### src/rtl/retire_stage.sv
// Retire stage: retires the longest in-order prefix of completed ROB exit entries,
// commits AMT updates, frees previous physical registers, and raises flush/halt.
// Optional macro RETIRE_ONE_BRANCH_EN: the scan stops after the first retiring branch.

package retire_pkg;

    // Default field widths of the ROB exit packet.
    localparam int AREG_W = 5;
    localparam int PREG_W = 6;

    typedef struct packed {
        logic              complete;
        logic              has_dest;
        logic [AREG_W-1:0] dest_areg;
        logic [PREG_W-1:0] dest_preg;
        logic [PREG_W-1:0] prev_preg;
        logic              mispredict;
        logic              halt;
`ifdef RETIRE_ONE_BRANCH_EN
        logic              is_branch;
`endif
        logic [31:0]       pc;
    } rob_exit_packet_t;

    typedef enum logic [1:0] {
        RUN,
        RECOVER,
        HALTED
    } retire_state_t;

endpackage

module retire_stage
    import retire_pkg::*;
#(
    parameter int N           = 3,
    parameter int ROB_SZ_BITS = 5,
    parameter int PREG_BITS   = PREG_W,
    parameter int AREG_BITS   = AREG_W,
    parameter int CNT_BITS    = 32
) (
    input  logic                              clock,
    input  logic                              reset,
    input  rob_exit_packet_t [N-1:0]          rob_outputs,
    input  logic [$clog2(N+1)-1:0]            rob_outputs_valid,
    input  logic [ROB_SZ_BITS-1:0]            rob_head,
    output logic [$clog2(N+1)-1:0]            num_retiring,
    output logic [N-1:0]                      amt_we,
    output logic [N-1:0][AREG_BITS-1:0]       amt_areg,
    output logic [N-1:0][PREG_BITS-1:0]       amt_preg,
    output logic [N-1:0]                      free_valid,
    output logic [N-1:0][PREG_BITS-1:0]       free_preg,
    output logic                              tail_restore_valid,
    output logic [ROB_SZ_BITS-1:0]            tail_restore,
    output logic                              halted,
    output logic [CNT_BITS-1:0]               retired_count
);

    localparam int VALID_BITS = $clog2(N+1);

    retire_state_t state;
    logic          halt_hit;
    logic          mispredict_hit;
    logic          stop;
    logic          unused_pc;

    // Retire scan. Once a slot fails to retire, or retires a halt/mispredict
    // (or a branch when the branch limit is built in), no younger slot may retire.
    // NOTE: combinational blocks use blocking '=' and give every output a default
    // first, so the scan chains through 'stop' and no latch is inferred.
    always_comb begin
        num_retiring       = '0;
        amt_we             = '0;
        amt_areg           = '0;
        amt_preg           = '0;
        free_valid         = '0;
        free_preg          = '0;
        tail_restore_valid = 1'b0;
        tail_restore       = '0;
        halt_hit           = 1'b0;
        mispredict_hit     = 1'b0;
        stop               = reset || (state != RUN);

        for (int i = 0; i < N; i++) begin
            if (!stop && (i < int'(rob_outputs_valid)) && rob_outputs[i].complete) begin
                num_retiring = num_retiring + VALID_BITS'(1);
                if (rob_outputs[i].has_dest) begin
                    amt_we[i]     = 1'b1;
                    amt_areg[i]   = rob_outputs[i].dest_areg;
                    amt_preg[i]   = rob_outputs[i].dest_preg;
                    free_valid[i] = 1'b1;
                    free_preg[i]  = rob_outputs[i].prev_preg;
                end
                // Halt outranks mispredict on the same entry: no flush is requested.
                if (rob_outputs[i].halt) begin
                    halt_hit = 1'b1;
                    stop     = 1'b1;
                end else if (rob_outputs[i].mispredict) begin
                    mispredict_hit     = 1'b1;
                    tail_restore_valid = 1'b1;
                    tail_restore       = rob_head + ROB_SZ_BITS'(i + 1);
                    stop               = 1'b1;
                end
`ifdef RETIRE_ONE_BRANCH_EN
                if (rob_outputs[i].is_branch) begin
                    stop = 1'b1;
                end
`endif
            end else begin
                stop = 1'b1;
            end
        end
    end

    // The program counter travels with the packet but retirement has no use for it.
    always_comb begin
        unused_pc = 1'b0;
        for (int i = 0; i < N; i++) begin
            unused_pc = unused_pc ^ (^rob_outputs[i].pc);
        end
    end

    // NOTE: sequential state uses non-blocking '<=' so every register samples the
    // pre-edge values of the scan regardless of statement order.
    always_ff @(posedge clock) begin
        if (reset) begin
            state         <= RUN;
            halted        <= 1'b0;
            retired_count <= '0;
        end else begin
            retired_count <= retired_count + CNT_BITS'(num_retiring);
            case (state)
                RUN: begin
                    if (halt_hit) begin
                        state  <= HALTED;
                        halted <= 1'b1;
                    end else if (mispredict_hit) begin
                        state <= RECOVER;
                    end
                end
                RECOVER: state <= RUN;
                HALTED:  state <= HALTED;
                default: state <= RUN;
            endcase
        end
    end

    a_retire_within_valid: assert property (@(posedge clock) disable iff (reset)
        num_retiring <= rob_outputs_valid);

    a_quiet_outside_run: assert property (@(posedge clock) disable iff (reset)
        (state != RUN) |-> (num_retiring == '0 && amt_we == '0 && free_valid == '0
                            && !tail_restore_valid));

    a_halted_matches_state: assert property (@(posedge clock) disable iff (reset)
        halted == (state == HALTED));

endmodule

### config.mk
export PLATFORM = ihp-sg13g2
export DESIGN_NAME = retire_stage
export DESIGN_NICKNAME = d
export VERILOG_FILES = /design/src/rtl/retire_stage.sv
export SDC_FILE = /design/constraint.sdc
export NUM_CORES = 1
export LEC_CHECK = 0
export ABC_AREA = 1
export BUFFER_PORTS_ARGS = -buffer_cell sg13g2_buf_4
export CORE_UTILIZATION = 34
export DETAILED_ROUTE_END_ITERATION = 7
export GPL_TIMING_DRIVEN = 0
export PLACE_DENSITY = 0.75
export SLEW_MARGIN = 20
export SYNTH_ARGS = -nofsm -noshare
export SYNTH_HDL_FRONTEND = slang
export SYNTH_SLANG_ARGS = --single-unit
export TNS_END_PERCENT = 20
### constraint.sdc
create_clock -name clock -period 2.25 [get_ports clock]
set_input_delay 0.1125 -clock clock [delete_from_list [all_inputs] [get_ports clock]]
set_output_delay 0.1125 -clock clock [all_outputs]
set_load 0.01 [all_outputs]
[Word-level counts from Yosys, hierarchy flattened]
Index checks and enable logic that the tools add are counted.
Operators by class
  shift operators: 0
  div/mod/pow operators: 0
  bitwise operators: 0
  multiply operators: 0
  mux-type cells: 60
  reduce and logical (&&, ||, !) cells: 13
  equality and inequality tests: 2
  add/subtract/negate cells: 6
  order comparisons: 3
Operators by type and width (number)
  2-to-1 mux 5 bit: 15
  2-to-1 mux 6 bit: 12
  adder 32 x 2 -> 32 bit: 1
  2-to-1 mux 1 bit: 28
  adder 5 x 2 -> 5 bit, second input constant: 2
  2-to-1 mux 2 bit: 4
  logical AND 1 bit: 6
  adder 5 x 1 -> 5 bit, second input constant: 1
  adder 2 x 1 -> 2 bit, second input constant: 2
  < comparator 1 x 2 -> 1 bit, first input constant: 2
  case mux 2 bit (2 select lines): 1
  logical NOT 1 bit: 3
  inequality test 3 bit, second input constant: 1
  equality test 2 bit, second input constant: 1
  logical NOT 2 bit: 1
  < comparator 2 bit, first input constant: 1
  AND reduction 2 bit: 1
  nonzero test 2 bit: 1
  logical OR 1 bit: 1
Storage, ports and cells
  RAM bits: 0
  memories kept: 0
  register bits after elaboration: 35
  ROM bits: 0
  latch bits: 0
  bits of input ports: 168

[Longest topological paths before layout]
Gate-level depths: netlist (run 1).
  word-level depth: 17
  depth in mapped cells: 21

[Worst setup path before layout (run 1)]
Ideal clock, no wire load.
  path type: register -> register
  start point: register state[0]
  end point: register retired_count[31]
  arrival time: 2434 ps
  clock period less this slack: 2552 ps
  slack: -302 ps
  stages on the path, launching flop included: 20
  required time: 2132 ps
  cell sequence: dfrbpq_1 nor3_2 nand2_2 nor2b_2 nand3_1 nand2_2 nand3_1 nand2_1 nand4_1 nor3_2 nand4_1 nor3_2 nand4_1 nor3_2 nand4_1 nor3_2 nand2_2 nor2_2 nand3_1 nor2b_1
Between the ends
  cells in the longest elaborated chain, start to end: 15
  elaborated cells on any way between the ends: 23
  those cells by class: add/sub: 3; mux: 9; reduce/logical: 11
Ends and longest elaborated chain
  from (decl): RTL line 61  | retire_state_t state;
  from (signal assigned): RTL line 127  | state <= RUN;
  from (signal assigned): RTL line 135  | state <= HALTED;
  from (signal assigned): RTL line 138  | state <= RECOVER;
  nonzero test 2 bit (*): RTL line 82  | stop = reset || (state != RUN);
  logical OR 1 bit (*): RTL line 82
  branches (longest 11 deep; another with adder 2 x 1 -> 2 bit)
  2-to-1 mux 2 bit (*): RTL line 85  | if (!stop && (i < int'(rob_outputs_valid)) && rob_outputs[i].complete) begin
  named net num_retiring[1]: RTL line 47  | output logic [$clog2(N+1)-1:0] num_retiring,
  adder 32 x 2 -> 32 bit (*): RTL line 131  | retired_count <= retired_count + CNT_BITS'(num_retiring);
  to (signal assigned): RTL line 131
  to (decl): RTL line 56  | output logic [CNT_BITS-1:0] retired_count
Mark *: on every way through the listed nets, which the timed path passes.
A chain may end at the register's enable or synchronous reset.

[Final worst setup path (run 1)]
  start point: register state[1]
  end point: register retired_count[31]
Between the ends
  cells in the longest elaborated chain, start to end: 15
  elaborated cells on any way between the ends: 23
  those cells by class: add/sub: 3; mux: 9; reduce/logical: 11
Ends and longest elaborated chain (RTL line)
  nonzero test 2 bit (*): 82
  logical OR 1 bit (*): 82
  branches (longest 11 deep; another with adder 2 x 1 -> 2 bit)
  2-to-1 mux 2 bit (*): 85
  adder 32 x 2 -> 32 bit (*): 131
Mark *: on every way between the ends.

==> metrics.cfg, run 1 <==
[min_path]
holdCritStartpoint=reset
hp-class=input port to register
hold_end=retired_count[25]$_SDFF_PP0_
min_delay_path_depth=3

[setup_path]
arrival_ns=2.63
path_class=register to register
path_depth=21
startpoint_type=register
cpPeakStageDelay_ns=0.19
end_kind=register
worstReg2RegEnd=retired_count[31]$_SDFF_PP0_
worstRegToRegCells=21
rr_startpoint=state[1]$_SDFFE_PP0P_
required_ns=2.36
critPathMostFrequentCell=nor3_2
critPathBufInv=2
ff2ff_setup_slack_ns=-0.28
crit_family=simple AND/OR/NAND/NOR gates
cp_max_fo=6
path_cells=nor3_2 > nand2_2 > nor2b_2 > nand3_1 > nand2_2 > nand3_1 > nand2_2 > nand4_1 > buf_2 > nor3_2 > nand4_1 > nor3_2 > nand4_1 > nor3_2 > nand4_1 > buf_2 > nor3_2 > nand2_2 > nor2_2 > nand3_1 > nor2b_1
crit_slowest_cell=dfrbpq_1

[floorplan]
tap_cells=0
die_h_um=143
core_um2=11400
start_util_pct=34.8
die-area_um2=20400
row_count=28
die_w_um=143
ioPinCount=266

[timing]
slew_viol_final=0
period_minus_slack_ns=2.53
maxSlewHeadroom_pct=87.3
setup_viol=11
rsz0062_at_grt=true
fmax_mhz=396
drv_fanout=0
hold_viol=0
fin_crit_sh_pct=112
setup_ws_ns=-0.277
tightest_slew_ns=0.320
fin_skew_ns=0.00381
timing.hold.ws_ns=0.131

[pwr]
combPwrFrac_pct=12.2
switching_power_w=0.000200
leakage_nw=314
clkPwrFrac_pct=22.8
p_int_w=0.00110
powerDensity_nw_per_um2=180
switching_share_pct=15.3
p_seq_share_pct=65.0
vdd_drop_max_mv=3.46

[yosys]
synth_cell_types=23
yosysWarnings=1
synth_area_leaders=dfrbpq_1 43%, nor2b_1 14%, nor2_1 8.2%, nor3_1 8.0%, inv_1 7.0%
synth_top_area_share_pct=43.3
ys_ff_latch=35
synth-seq-area-share_pct=43.3
synth_ff_type=dfrbpq_1
avgSynthCellArea_um2=12.7
syn-cell-area_um2=3960
synth_top_cell_by_area=dfrbpq_1
netlist_top_cells_count=59 x nor2b_1, 51 x inv_1, 45 x nor2_1
synthCells=312
yosysMostFrequentCell=nor2b_1

[cts]
clk_pin_slew_ns=0.04
root_buffer=buf_4
clk_path_buf_depth=2
cts_hold_buf=0
htreeDepth=3
tritoncts=done
cts_inserted_buffers=9
clock_latency_ns=0.22
clock_sinks=35

[cells_and_area]
area_delta_synth_final_pct=83.3
layout-drive-gt1-share_pct=38.0
fin_util_pct=63.8
diodes=0
num-nets-final=738

[global_routing]
grt_overflow=0
grt_start_max_net_pins=9
first_global_vias=2831
antenna_found_initial=0
track_usage_pct=8.34
grt_pass1_wl_um=18800

[status]
status=finished with violations
violations=negative setup slack

[route]
dr.pass1.iters=4
routed_wl_um=12300
postRouteAntennaNets=0
vias_per_cell=4.55
first_iter_violations=97
drc=0
avgRoutedWirePerCell_um=21.5
vias=2609

[placed_design]
io_buffers=169
globalplace.congestion=0.648
dp_hpwl_um=10300

[job]
maxCapViolations=0

==> state kept, by name, indices dropped and copies added, names as in the netlist <==
signal,count
halted,1
retired_count,32
state,2
==> what timing repair did <==
item / CTS / global route
setup endpoints to repair: 18 / 43
pin swaps: 12 / 17
resized for setup: 10 / 20
setup buffers: 35 / 13
==> how the worst max path moves through the flow <==
| stage | startpoint | to | slack, ns |
|---|---|---|---|
| after detailed placement | rob_outputs_valid[1] | retired_count[31]$_SDFF_PP0_ | -0.88 |
| after global placement | rob_outputs_valid[1] | retired_count[31]$_SDFF_PP0_ | -0.73 |
| after CTS | state[1]$_SDFFE_PP0P_ | retired_count[31]$_SDFF_PP0_ | -0.41 |
| after floorplan | state[0]$_SDFFE_PP0P_ | retired_count[31]$_SDFF_PP0_ | -0.30 |
| final | state[1]$_SDFFE_PP0P_ | retired_count[31]$_SDFF_PP0_ | -0.28 |
| after global routing | state[1]$_SDFFE_PP0P_ | retired_count[29]$_SDFF_PP0_ | -0.54 |
==> area by class of cell <==
class	count	area (µm²)
clock inverter	5	27.2
inverter	53	301
fill	626	4120
multi-input combinational	214	1950
tie	35	254
clock buffer	9	131
sequential	35	1710
timing repair buffer	213	2810
buffer	9	81.6
==> logic make-up after synthesis <==
group                  share of synthesized area (%)
XOR/XNOR                                       0.733
AO/OA/AOI/OAI                                   3.38
buffers and inverters                           9.02
flip-flops                                      43.3
AND/OR/NAND/NOR                                 43.4
other                                          0.183
==> worst reg2reg max path, delay by kind of cell (launching register included) <==
family	cells	stage delay [ns]
AND/OR/NAND/NOR	19	2.02
buffers and inverters	2	0.22
flip-flops	1	0.19
==> per-layer routing <==
metal   global-route usage (%)  vias to the layer above  routed length [µm]
Metal1                       -                     1482                   -
Metal2                    18.9                     1104                6110
Metal3                    14.8                       23                6140
Metal4                       0                        0                  85
Metal5                       0                        -                   0
==> per-stage QoR <==
stage	setup slack, ns	instance area [µm²]	std cells	power (W)	setup TNS, ns
after floorplan	-0.302	4210	346	0.000913	-2.17
after global placement	-0.726	6660	515	0.00101	-7.55
after detailed placement	-0.878	6730	524	0.00101	-9.66
after CTS	-0.410	7180	573	0.00131	-8.46
after global routing	-0.545	7260	573	0.00136	-5.64
final	-0.277	7260	573	0.00131	-2.15
==> cells in the final DEF (no fill, tap or decap), drive strengths merged, types with 4 or more instances in the layout <==
master,Yosys,final
a21oi,5,5
nor2b,60,60
inv,53,58
buf,9,231
nand4,5,5
tiehi,1,35
o21ai,5,5
a22oi,4,4
nor2,47,47
nand2,36,36
nor3,40,40
nand3,7,7
dfrbpq,35,35
==> power groups by stage <==
stage / clock network [W] / registers, W / logic (W)
after floorplan: 0 / 0.000858 / 0.0000554
after global placement: 0 / 0.000858 / 0.000150
after detailed placement: 0 / 0.000858 / 0.000153
after CTS: 0.000307 / 0.000847 / 0.000156
after global routing: 0.000341 / 0.000847 / 0.000171
final: 0.000298 / 0.000848 / 0.000159
Note: power is estimated with default switching activity, not from simulation.
==> inputs of run 2 (changes only) <==
--- a/config.mk
+++ b/config.mk
@@ -11,6 +11,7 @@
 export DETAILED_ROUTE_END_ITERATION = 7
 export GPL_TIMING_DRIVEN = 0
 export PLACE_DENSITY = 0.75
+export REMOVE_ABC_BUFFERS = 1
 export SLEW_MARGIN = 20
 export SYNTH_ARGS = -nofsm -noshare
 export SYNTH_HDL_FRONTEND = slang
==> metrics.cfg, run 2 (synthesis gave the netlist of run 1 again) <==
[cells_and_area]
layout-drive-gt1-share_pct=41.6
fill_cells=595
area_delta_synth_final_pct=88.5
num-nets-final=745
multi_input_area_um2=2020
area.sequential_um2=1720
layout_commonest_cell=buf_4
regMostFlops=retired_count
reg.largest.list=retired_count (32), state (2), halted (1)
diodes=0
most-common-layout-cells=175 x buf_4, 52 x buf_1, 51 x inv_1
largest_reg_flops=32

[route]
avgRoutedWirePerCell_um=23.6
drc=0
first_iter_violations=191
vias=2705
vias_per_cell=4.66
dr.pass1.iters=4
postRouteAntennaNets=0
routed_wl_um=13700

[cts]
htreeDepth=3
tritoncts=done
clk_path_buf_depth=2
root_buffer=buf_4
clk_pin_slew_ns=0.04
cts_hold_buf=0
clock_sinks=35
clock_latency_ns=0.22
cts_inserted_buffers=9

[timing]
maxSlewHeadroom_pct=86.1
fin_crit_sh_pct=117
fin_skew_ns=0.00354
drv_fanout=0
tns_ns=-10.25
setup_ws_ns=-0.389
setup_viol=42
rsz0062_at_grt=true
hold_viol=0
period_minus_slack_ns=2.64
fmax_mhz=379
slew_viol_final=0
tightest_slew_ns=0.350

[setup_path]
cpPeakStageDelay_ns=0.19
path_class=register to output pin
critPathMostFrequentCell=buf_1
end_kind=output pin
arrival_ns=2.53
critPathBufInv=18
worstRegToRegCells=21
cp_max_fo=5
startpoint_type=register
crit_family=buffers and inverters
path_depth=26
crit_slowest_cell=dfrbpq_2
required_ns=2.14

[floorplan]
ioPinCount=266
core_um2=11400
die-area_um2=20400
row_count=28
start_util_pct=34.8
die_w_um=143
die_h_um=143
tap_cells=0

[pwr]
finalPower_w=0.00131
leakage_nw=313
vdd_drop_max_mv=4.36
powerDensity_nw_per_um2=176

[status]
status=finished with violations
violations=negative setup slack

[min_path]
min_delay_path_depth=2
hp-class=input port to register

[global_routing]
grt_overflow=0
antenna_found_initial=0
first_global_vias=2876
grt_start_max_net_pins=9
track_usage_pct=9.21
grt_pass1_wl_um=20400

[job]
maxCapViolations=0

[placed_design]
dp_hpwl_um=10800
io_buffers=169
globalplace.congestion=0.622

run 2: cell count changes in the layout (fill, tap and decap cells not counted), moves of 2 or more:
cell	delta
nor3_2	+3
nor3_1	-3
nor2_1	-3
buf_4	-3
dfrbpq_1	-2
dfrbpq_2	+2
buf_1	+5
buf_8	+3
nor2b_2	+13
nor2_2	+3
nor2b_1	-13
run 2: area by class of cell:
type	count	area share (%)
Inverter	53	4.08
Timing Repair Buffer	229	40.3
Tie cell	35	3.40
Clock buffer	9	1.75
Clock inverter	5	0.364
Sequential cell	35	23.0
Multi-Input combinational cell	214	27.1
run 2: final timing paths:
check             slack [ns]             startpoint                           end
setup / recovery       -0.39  state[0]$_SDFFE_PP0P_               tail_restore[3]
hold / removal          0.03                  reset  retired_count[22]$_SDFF_PP0_
setup reg to reg       -0.37  state[0]$_SDFFE_PP0P_  retired_count[30]$_SDFF_PP0_
hold reg to reg         0.31    halted$_SDFFE_PP0P_           halted$_SDFFE_PP0P_
run 2: repair_timing:
action,4_1_cts,5_1_grt
setup buffers,49,9
pin swaps,17,19
endpoints found under the setup margin,18,47
gates resized for setup,26,34
run 2: per-layer routing:
layer,GRT usage (%),wire length (µm),share of wire (%),vias to the layer above
Metal5,0,0,0,-
Metal4,0,234,1.7,0
Metal1,-,-,-,1491
Metal2,23.0,7220,53,1168
Metal3,14.8,6200,45,46
run 2: power by group:
group	switching [W]	internal [W]
Combinational	0.0000555	0.000109
Sequential	0.00000202	0.000846
Clock	0.000148	0.000153
Total	0.000206	0.00111
run 2: metrics by stage:
step	worst slack [ns]	util, %	cell area (µm²)	instances	hold slack, ns
6_report	-0.389	65.6	7470	580	0.0323
5_1_grt	-0.664	65.6	7470	580	0.00643
4_1_cts	-0.472	64.1	7300	581	0.0264
3_5_place_dp	-0.955	58.7	6680	518	0.263
3_3_place_gp	-0.842	58.0	6600	506	0.294
2_1_floorplan	-0.302	-	4140	337	0.165
==> inputs of run 3 (changes only) <==
--- a/config.mk
+++ b/config.mk
@@ -8,6 +8,7 @@
 export ABC_AREA = 1
 export BUFFER_PORTS_ARGS = -buffer_cell sg13g2_buf_4
 export CORE_UTILIZATION = 34
+export CTS_BUF_LIST = sg13g2_buf_8
 export DETAILED_ROUTE_END_ITERATION = 7
 export GPL_TIMING_DRIVEN = 0
 export PLACE_DENSITY = 0.75
==> metrics.cfg, run 3 (synthesis gave the netlist of run 1 again) <==
[cts]
clk_pin_slew_ns=0.03
clock_sinks=35
clk_path_buf_depth=2
cts_hold_buf=0
htreeDepth=3
cts_inserted_buffers=9
clock_latency_ns=0.17
root_buffer=buf_8
tritoncts=done

[floorplan]
die_h_um=143
ioPinCount=266
core_um2=11400
row_count=28
die_w_um=143
start_util_pct=34.8
tap_cells=0
die-area_um2=20400

[timing]
fmax_mhz=370
fin_crit_sh_pct=120
period_minus_slack_ns=2.71
setup_viol=43
drv_fanout=0
tns_ns=-12.28
tightest_slew_ns=0.356
maxSlewHeadroom_pct=85.8
rsz0062_at_grt=true
setup_ws_ns=-0.456
fin_skew_ns=0.00145
hold_viol=0
slew_viol_final=0

[global_routing]
grt-busiest-layer=Metal2
grt_pass1_wl_um=20300
use_metal2_pct=22.1
grt_start_max_net_pins=9
grtUsagemetal4_pct=0
track_usage_pct=9.11
first_global_vias=2891
use_metal3_pct=15.1
antenna_found_initial=0
grt_overflow=0

[route]
routed_wl_um=13600
vias=2714
avgRoutedWirePerCell_um=23.3
drc=0
dr.pass1.iters=4
postRouteAntennaNets=0
vias_per_cell=4.66
first_iter_violations=116

[placed_design]
place_area_um2=6680
dp_hpwl_um=10800
globalplace.congestion=0.622
io_buffers=169

[cells_and_area]
largest_reg_flops=32
multi_input_area_um2=2020
reg.largest.list=retired_count (32), state (2), halted (1)
diodes=0
final_area_um2=7590
area_delta_synth_final_pct=91.4
regMostFlops=retired_count
layout-drive-gt1-share_pct=41.9
area.sequential_um2=1720
most-common-layout-cells=166 x buf_4, 51 x buf_1, 50 x inv_1
layout_commonest_cell=buf_4
fill_cells=590
num-nets-final=747

[setup_path]
cp_max_fo=3
path_class=register to register
required_ns=2.30
critPathBufInv=4
arrival_ns=2.75
cpPeakStageDelay_ns=0.18
startpoint_type=register
end_kind=register
path_cells=nor3_2 > nand2_2 > nor2b_2 > buf_8 > xor2_1 > nand3_1 > nand2_2 > nand4_1 > nor3_2 > nand4_1 > buf_2 > nor3_2 > nand4_1 > buf_1 > nor3_2 > nand4_1 > nor3_2 > nand2_2 > buf_1 > nor3_2 > nor2_2 > nor2_2
critPathMostFrequentCell=nor3_2
crit_slowest_cell=dfrbpq_2
crit_family=simple AND/OR/NAND/NOR gates

[pwr]
vdd_drop_max_mv=3.48
leakage_nw=309
powerDensity_nw_per_um2=196
finalPower_w=0.00149

[min_path]
hp-class=input port to register

[status]
status=finished with violations
violations=negative setup slack

[job]
maxCapViolations=0

## run 3: worst reg2reg max path, delay by kind of cell, from the launching register on
kind | cells | stage delay [ns]
xor+xnor | 1 | 0.12
buf+inv | 4 | 0.41
flops | 1 | 0.18
simple gates | 17 | 1.89
## run 3: worst paths after layout
| check | startpoint | to | slack [ns] | depth (start not counted) |
|---|---|---|---|---|
| worst max-delay path | state[0]$_SDFFE_PP0P_ | retired_count[28]$_SDFF_PP0_ | -0.46 | 22 |
| worst min-delay path | reset | retired_count[22]$_SDFF_PP0_ | 0.09 | 2 |
| worst max register to register | state[0]$_SDFFE_PP0P_ | retired_count[28]$_SDFF_PP0_ | -0.46 | 22 |
| worst min register to register | halted$_SDFFE_PP0P_ | halted$_SDFFE_PP0P_ | 0.30 | 2 |
## run 3: final cells by class
class | instances | area share [%]
timing repair buffer | 231 | 40.1
multi-input combinational | 214 | 26.7
inverter | 53 | 4.04
clock buffer | 9 | 2.80
sequential | 35 | 22.7
tie | 35 | 3.35
clock inverter | 5 | 0.359
## run 3: timing repair
action | CTS | global route
gates resized for setup | 25 | 36
setup buffers | 49 | 10
pin swaps | 13 | 21
setup endpoints to repair | 18 | 47
## run 3: metrics by stage
step	utilization [%]	cells	hold slack (ns)	worst slack, ns
floorplan	-	337	0.165	-0.302
global route	66.7	582	0.0798	-0.693
finish	66.7	582	0.0893	-0.456
detailed placement	58.7	518	0.263	-0.955
global placement	58.0	506	0.294	-0.842
CTS	64.8	581	0.0851	-0.466
## run 3: metal layers
metal   up-vias  wire length, µm
Metal1     1497                -
Metal2     1169             7150
Metal3       48             6190
Metal4        0              232
Metal5        -                0
## run 3: where the power goes
group          switching, W  internal (W)  total (W)
clock network      0.000172      0.000300   0.000472
registers        0.00000203      0.000849   0.000851
logic             0.0000557      0.000109   0.000165
